[src/rtl/nes_timing_pkg.sv]
// nes_timing_pkg: divider constants (NTSC by default, PAL when NES_PAL_TIMING_EN is defined) and FSM states
package nes_timing_pkg;
`ifdef NES_PAL_TIMING_EN
    localparam int PPU_DIV = 5;
    localparam int CPU_DIV = 16;
    localparam int M2_RISE = 6;
`else
    localparam int PPU_DIV = 4;
    localparam int CPU_DIV = 12;
    localparam int M2_RISE = 5;
`endif
    localparam int PPU_W = $clog2(PPU_DIV);
    localparam int CPU_W = $clog2(CPU_DIV);
    typedef enum logic [1:0] {RUN, DRAIN, PAUSED, STEP} state_t;
endpackage

[src/rtl/nes_timing_gen_if.sv]
// nes_timing_gen_if: run/step controls and timing outputs of nes_timing_gen
interface nes_timing_gen_if #(
    parameter int CYC_W = 16
);
    logic             run, step, ppu_ce, cpu_ce, m2, cpu_odd, paused;
    logic [CYC_W-1:0] cpu_cycles;
    modport master (input run, step, output ppu_ce, cpu_ce, m2, cpu_odd, cpu_cycles, paused);
    modport slave  (output run, step, input ppu_ce, cpu_ce, m2, cpu_odd, cpu_cycles, paused);
endinterface

[src/rtl/nes_mod_counter.sv]
// nes_mod_counter: modulo-N counter that advances only when enabled, with terminal-count decode
module nes_mod_counter #(
    parameter int N = 4,
    parameter int W = $clog2(N)
) (
    input  logic         clk,
    input  logic         reset,
    input  logic         adv,
    output logic [W-1:0] count,
    output logic         tc
);
    // terminal count is decoded from the registered value
    always_comb tc = count == W'(N - 1);
    // wrap to zero after the terminal count, hold when not advancing
    always_ff @(posedge clk) count <= reset ? '0 : adv ? (tc ? '0 : count + W'(1)) : count;
endmodule

[src/rtl/nes_timing_gen.sv]
// nes_timing_gen: NES master-clock divider (PPU/CPU enables, M2, cycle count) with pause/step on aligned groups; NES_PAL_TIMING_EN selects PAL dividers
module nes_timing_gen
    import nes_timing_pkg::*;
#(
    parameter int CYC_W = 16
) (
    input logic              clk,
    input logic              reset,
    nes_timing_gen_if.master bus
);
    state_t           state, nstate;
    logic             adv, ppu_tc, cpu_tc, cpu_ce, boundary, m2, cpu_odd;
    logic [PPU_W-1:0] ppu_div;
    logic [CPU_W-1:0] cpu_div;
    logic [CYC_W-1:0] cycles;

    nes_mod_counter #(.N(PPU_DIV)) u_ppu (
        .clk(clk), .reset(reset), .adv(adv), .count(ppu_div), .tc(ppu_tc)
    );

    nes_mod_counter #(.N(CPU_DIV)) u_cpu (
        .clk(clk), .reset(reset), .adv(adv), .count(cpu_div), .tc(cpu_tc)
    );

    // next state and decoded outputs; a pause can only start on a group boundary so both dividers sit at 0 while paused
    always_comb begin
        nstate       = state;
        adv          = state != PAUSED;
        boundary     = ppu_tc && cpu_tc;
        cpu_ce       = cpu_tc && adv;
        case (state)
            RUN:     nstate = bus.run ? RUN : DRAIN;
            DRAIN:   nstate = bus.run ? RUN : boundary ? PAUSED : DRAIN;
            PAUSED:  nstate = bus.run ? RUN : bus.step ? STEP : PAUSED;
            STEP:    nstate = boundary ? (bus.run ? RUN : PAUSED) : STEP;
            default: nstate = RUN;
        endcase
        bus.ppu_ce     = ppu_tc && adv;
        bus.cpu_ce     = cpu_ce;
        bus.m2         = m2;
        bus.cpu_odd    = cpu_odd;
        bus.cpu_cycles = cycles;
        bus.paused     = state == PAUSED;
    end

    // state, M2 (registered from the next cpu_div so it tracks the count with no lag) and CPU cycle bookkeeping
    always_ff @(posedge clk) begin
        if (reset) begin
            state   <= RUN;
            m2      <= 1'b0;
            cpu_odd <= 1'b0;
            cycles  <= '0;
        end else begin
            state   <= nstate;
            m2      <= adv ? (!cpu_tc && cpu_div >= CPU_W'(M2_RISE - 1)) : m2;
            cpu_odd <= cpu_odd ^ cpu_ce;
            cycles  <= cpu_ce ? cycles + CYC_W'(1) : cycles;
        end
    end
endmodule
[src/flat_wrapper.sv]
// flat-port wrapper written by rule: the top's interface ports become plain ports
module nes_timing_gen_flat import nes_timing_pkg::*;
#(
    parameter int CYC_W = 16
)
  (clk, reset, bus_run, bus_step, bus_ppu_ce, bus_cpu_ce, bus_m2, bus_cpu_odd, bus_cpu_cycles, bus_paused);
  nes_timing_gen_if #(.CYC_W(CYC_W)) bus_i ();
  input logic clk;
  input logic reset;
  input wire logic [$bits(bus_i.run)-1:0] bus_run;
  input wire logic [$bits(bus_i.step)-1:0] bus_step;
  output wire logic [$bits(bus_i.ppu_ce)-1:0] bus_ppu_ce;
  output wire logic [$bits(bus_i.cpu_ce)-1:0] bus_cpu_ce;
  output wire logic [$bits(bus_i.m2)-1:0] bus_m2;
  output wire logic [$bits(bus_i.cpu_odd)-1:0] bus_cpu_odd;
  output wire logic [$bits(bus_i.cpu_cycles)-1:0] bus_cpu_cycles;
  output wire logic [$bits(bus_i.paused)-1:0] bus_paused;
  assign bus_i.run = bus_run;
  assign bus_i.step = bus_step;
  assign bus_ppu_ce = bus_i.ppu_ce;
  assign bus_cpu_ce = bus_i.cpu_ce;
  assign bus_m2 = bus_i.m2;
  assign bus_cpu_odd = bus_i.cpu_odd;
  assign bus_cpu_cycles = bus_i.cpu_cycles;
  assign bus_paused = bus_i.paused;
  nes_timing_gen #(.CYC_W(CYC_W)) u_core (.clk(clk), .reset(reset), .bus(bus_i));
endmodule
[config.mk]
export PLATFORM = asap7
export DESIGN_NAME = nes_timing_gen_flat
export DESIGN_NICKNAME = d
export VERILOG_FILES = /design/src/rtl/nes_timing_pkg.sv /design/src/rtl/nes_timing_gen_if.sv /design/src/rtl/nes_mod_counter.sv /design/src/rtl/nes_timing_gen.sv /design/src/flat_wrapper.sv
export SDC_FILE = /design/constraint.sdc
export NUM_CORES = 1
export LEC_CHECK = 0
export ABC_CLOCK_PERIOD_IN_PS = 445
export CORE_ASPECT_RATIO = 0.9
export CORE_MARGIN = 1
export CORE_UTILIZATION = 30
export CORNER = BC
export DETAILED_ROUTE_END_ITERATION = 7
export DONT_BUFFER_PORTS = 1
export GPL_TIMING_DRIVEN = 0
export PLACE_DENSITY_LB_ADDON = 0.3
export SYNTH_ARGS = -nofsm -noshare
export SYNTH_HDL_FRONTEND = slang
export SYNTH_SLANG_ARGS = --single-unit
[constraint.sdc]
# times in ps, capacitances in fF
create_clock -name clk -period 445 [get_ports clk]
set_input_delay 111.25 -clock clk [delete_from_list [all_inputs] [get_ports clk]]
set_output_delay 111.25 -clock clk [all_outputs]
set_load 1 [all_outputs]
### Yosys cells after proc, flatten, opt, wreduce, memory -nomap -nowiden

Cells that the tools add are included.

| storage, ports and cells | value |
|---|---|
| bits in registers | 26 |
| output and inout bits | 21 |
| logic and storage cells | 33 |

| cells by class | value |
|---|---|
| add/sub/neg operators | 3 |
| magnitude comparators | 1 |
| equal/unequal tests | 6 |
| mux-type cells | 10 |
| bitwise gates (word level) | 1 |
| reduce and logical (&&, ||, !) cells | 6 |

Operator list:

| kind | number |
|---|---|
| $add A16 B1 Y16 const B | 1 |
| $mux W2 | 6 |
| $pmux W2 S4 | 1 |
| $eq A2 B2 Y1 const B | 3 |
| $add A4 B1 Y4 const B | 1 |
| $eq A4 B4 Y1 const B | 1 |
| $ge A4 B3 Y1 const B | 1 |
| $logic_and A1 B1 Y1 | 4 |
| $mux W4 | 1 |
| $add A2 B1 Y2 const B | 1 |
| $eq A2 B1 Y1 const B | 1 |
| $logic_not A2 Y1 | 1 |
| $mux W1 | 2 |
| $ne A2 B2 Y1 const B | 1 |
| $logic_not A1 Y1 | 1 |
| $xor A1 B1 Y1 | 1 |

### Logic depth before layout (Yosys ltp)

| logic depth | value |
|---|---|
| depth in word-level cells | 5 |
| depth in mapped cells | 6 |
| depth with buffers taken out | 5 |

### Modules after synthesis

A second synthesis with hierarchy kept.

| second synthesis, totals | value |
|---|---|
| cells, all modules | 148 |
| area total of the unflattened synthesis | 19.173 µm² |

Modules (own cells, without submodules):

| module | instances | cells an instance | area an instance (µm²) | seq. area each (µm²) |
|---|---|---|---|---|
| nes_timing_gen | 1 | 115 | 15.032 | 5.832 |
| nes_mod_counter at u_core.u_cpu | 1 | 22 | 2.770 | 1.166 |
| nes_mod_counter at u_core.u_ppu | 1 | 11 | 1.371 | 0.583 |

### Worst setup path before layout

Ideal clock, no wire load.

| path | value |
|---|---|
| kind | register to output |
| from | reg u_core.u_cpu.count[2] |
| to | out bus_cpu_ce |
| data arrival time | 124.2 ps |
| setup slack | 209.6 ps |
| cell stages (with the launch flop) | 5 |
| buffers on the path | 1 |
| cells stage by stage | DFFHQNx1 -> INVx1 -> OR4x1 -> BUFx2 -> NOR2x1 |

| between the ends | value |
|---|---|
| word-level cells in the longest chain between the ends | 2 |

RTL lines:

| element | line | source |
|---|---|---|
| start, declared | nes_mod_counter.sv:9 | `output logic [W-1:0] count,` |
| start signal, assigned | nes_mod_counter.sv:15 | `always_ff @(posedge clk) count <= reset ? '0 : adv ? (tc ? '0 : count + W'(1)) : count;` |
| $eq A4 B4 Y1 | nes_mod_counter.sv:13 | `always_comb tc = count == W'(N - 1);` |
| $logic_and A1 B1 Y1 | nes_timing_gen.sv:30 | `cpu_ce = cpu_tc && adv;` |
| end, declared | flat_wrapper.sv:13 | `output wire logic [$bits(bus_i.cpu_ce)-1:0] bus_cpu_ce;` |

No other way between the ends.

### Final worst setup path

Same ends and word-level chain as after synthesis.

==> out/qor.csv <==
metric,value,unit
final core occ,0.336,
status,completed,
H-tree levels,1,
Seq pwr share,0.675,
largest net degree at the start of global routing,14,
layout net count,152,
Hold Crit Class,register to register,
main area contributors after synthesis,"DFFHQNx1 (42%), OAI21x1 (6.4%), INVx1 (5.8%)",
Pwr Density,6760,nW/um2
"Req. time, crit path",334,ps
wire length per cell,1.57,um
P_sw,0.0313,mW
clk sinks,26,
Synth top cells by count,"DFFHQNx1 (26), INVx1 (24), OR3x1 (11), OAI21x1 (10)",
DR pass1 iterations,2,
"Gates resized, CTS repair",0,
die width,10.2,um
startpoint types,register,
Setup Skew,3.18,ps
CTS tree,done,
dpl cells,197,
number of global-route vias before repair,1166,
die area,95.8,um2
Bufs on Longest Clock Path,2,
cell area after layout,20.0,um2
switching share of total power,0.232,
combinational power share,0.067,
Max Cap Violations,0,
Final setup viols,0,
core area,59.4,um2
Die H,9.39,um
final worst path period share,0.645,
post-synthesis cell area,18.2,um2
Syn Nets,147,
"Seq/Total Area, Yosys",0.417,
Crit Path Class,register to primary output,
layout cell share with drive strength beyond 1,0.308,
Vias per Instance,6.02,
port bufs,0,
Most used DFF post-synth,DFFHQNx1,
Fin Setup TNS,0,ps
Worst-Skew Late Latency,36,ps
CP Max Fanout,10,
grt ovf,0,
synth unique cells,23,
row count,27,
Layout area overhead,9.85,%
most instantiated library cell after synthesis,DFFHQNx1,
clk slew on worst S/H paths,30,ps
Cells after Synth,143,
IO Pins,25,
Hold WS,40.7,ps
Mean Syn Cell Area,0.127,um2
placed instance area,19.8,um2
CP Capture Type,primary output,
GRT Total Usage,0.0420,
Max rail drop VDD,1.48,mV
post-route ant nets,0,
Synth top area share,0.417,
f_max,3.48,GHz
Final min period,287,ps
cell taking the most area after synthesis,DFFHQNx1,
routed via count,1203,
Power Internal,0.104,mW
first-pass GRT wire length,518,um
unrepaired setup endpoints after global routing,false,
"Slew Viols, Final",0,
Arrival @ worst endpoint,176,ps
routability-driven placement congestion ratio,0.493,
Worst-Margin Slew,38.3,ps
DR DRC count,0,
Post-DP HPWL,248,um
overall routed net length,313,um
post-CTS setup buffer count,0,
1st-iter DRT viols,30,
max_slew headroom,0.880,
cts bufs inserted,3,
clock network fraction of design power,0.258,
final hold violation count,0,
ys async rst share,0,
Synth Register Bits,26,
Synth warnings,1,
diode count,0,
final std cells w/o fill,200,
Starting Density,0.306,
Clk Tree Root Cell,BUFx2,
P_leak,12.2,nW
Hold Buf Count CTS,0,
[per-stage QoR]
step / total power, mW / setup WS, ps
final: 0.135 / 158
after global routing: 0.138 / 151
after CTS: 0.136 / 157
after detailed placement: 0.104 / 201
after global placement: 0.104 / 201
after floorplan: 0.103 / 210
[critical path, stage by stage (launching register included)]
cell and delay, ps:
DFFHQNx1 52, INVx1 12, OR4x1 30, BUFx2 25
NOR2x1 20
[final cells by class]
cell class / count / area (um2)
sequential: 26 / 7.58
inverter: 24 / 1.05
tap: 54 / 1.57
buffer: 5 / 0.437
clock buffer: 3 / 0.219
multi-input combinational: 88 / 9.13
fill: 295 / 39.5
[cell usage in the layout, fill, tap and decap left out, drive strengths merged, types with 5 or more instances in the layout]
cell / count
DFFHQN: 26
OR3: 13
OA211: 8
OR4: 7
INV: 24
OR2: 6
AND3: 7
AND2: 8
NOR2: 7
OA21: 5
OAI21: 10
BUF: 8
[registers in the layout, summed over array words and instances (netlist names)]
signal,flops
u_core.state,2
u_core.bus.cpu_cycles,16
u_core.u_cpu.count,4
u_core.u_ppu.count,2
u_core.bus.cpu_odd,1
u_core.bus.m2,1
[power groups by stage]
stage | registers [mW] | logic, mW | clock network, mW
CTS | 0.0912 | 0.00918 | 0.0354
finish | 0.0912 | 0.00908 | 0.0348
global route | 0.0914 | 0.00953 | 0.0372
detailed placement | 0.0946 | 0.00915 | 0
global placement | 0.0946 | 0.00901 | 0
floorplan | 0.0945 | 0.00837 | 0
[final timing paths]
path	start	endpoint	slack [ps]	cells after the start
setup / recovery	u_core.u_cpu.count[2]$_SDFFE_PP0P_	bus_cpu_ce	158	4
hold / removal	u_core.bus.cpu_cycles[14]$_SDFFE_PP0P_	u_core.bus.cpu_cycles[14]$_SDFFE_PP0P_	41	1
setup reg to reg	u_core.bus.cpu_cycles[3]$_SDFFE_PP0P_	u_core.bus.cpu_cycles[11]$_SDFFE_PP0P_	241	6
hold reg to reg	u_core.bus.cpu_cycles[14]$_SDFFE_PP0P_	u_core.bus.cpu_cycles[14]$_SDFFE_PP0P_	41	1
[per-layer routing]
layer  vias up  wire length (um)  GRT usage
M4          20                30     0.0183
M5           0                14     0.0151
M7           -                 0          0
M6           0                 0          0
M1         480                 -          -
M2         642               125     0.0933
M3          61               143     0.0788
[logic make-up after synthesis]
logic type / synth area share
buf+inv: 0.0817
xor+xnor: 0.0617
simple gates: 0.263
compound gates: 0.177
flops: 0.417
No activity file was read; power rests on OpenSTA's default activity.
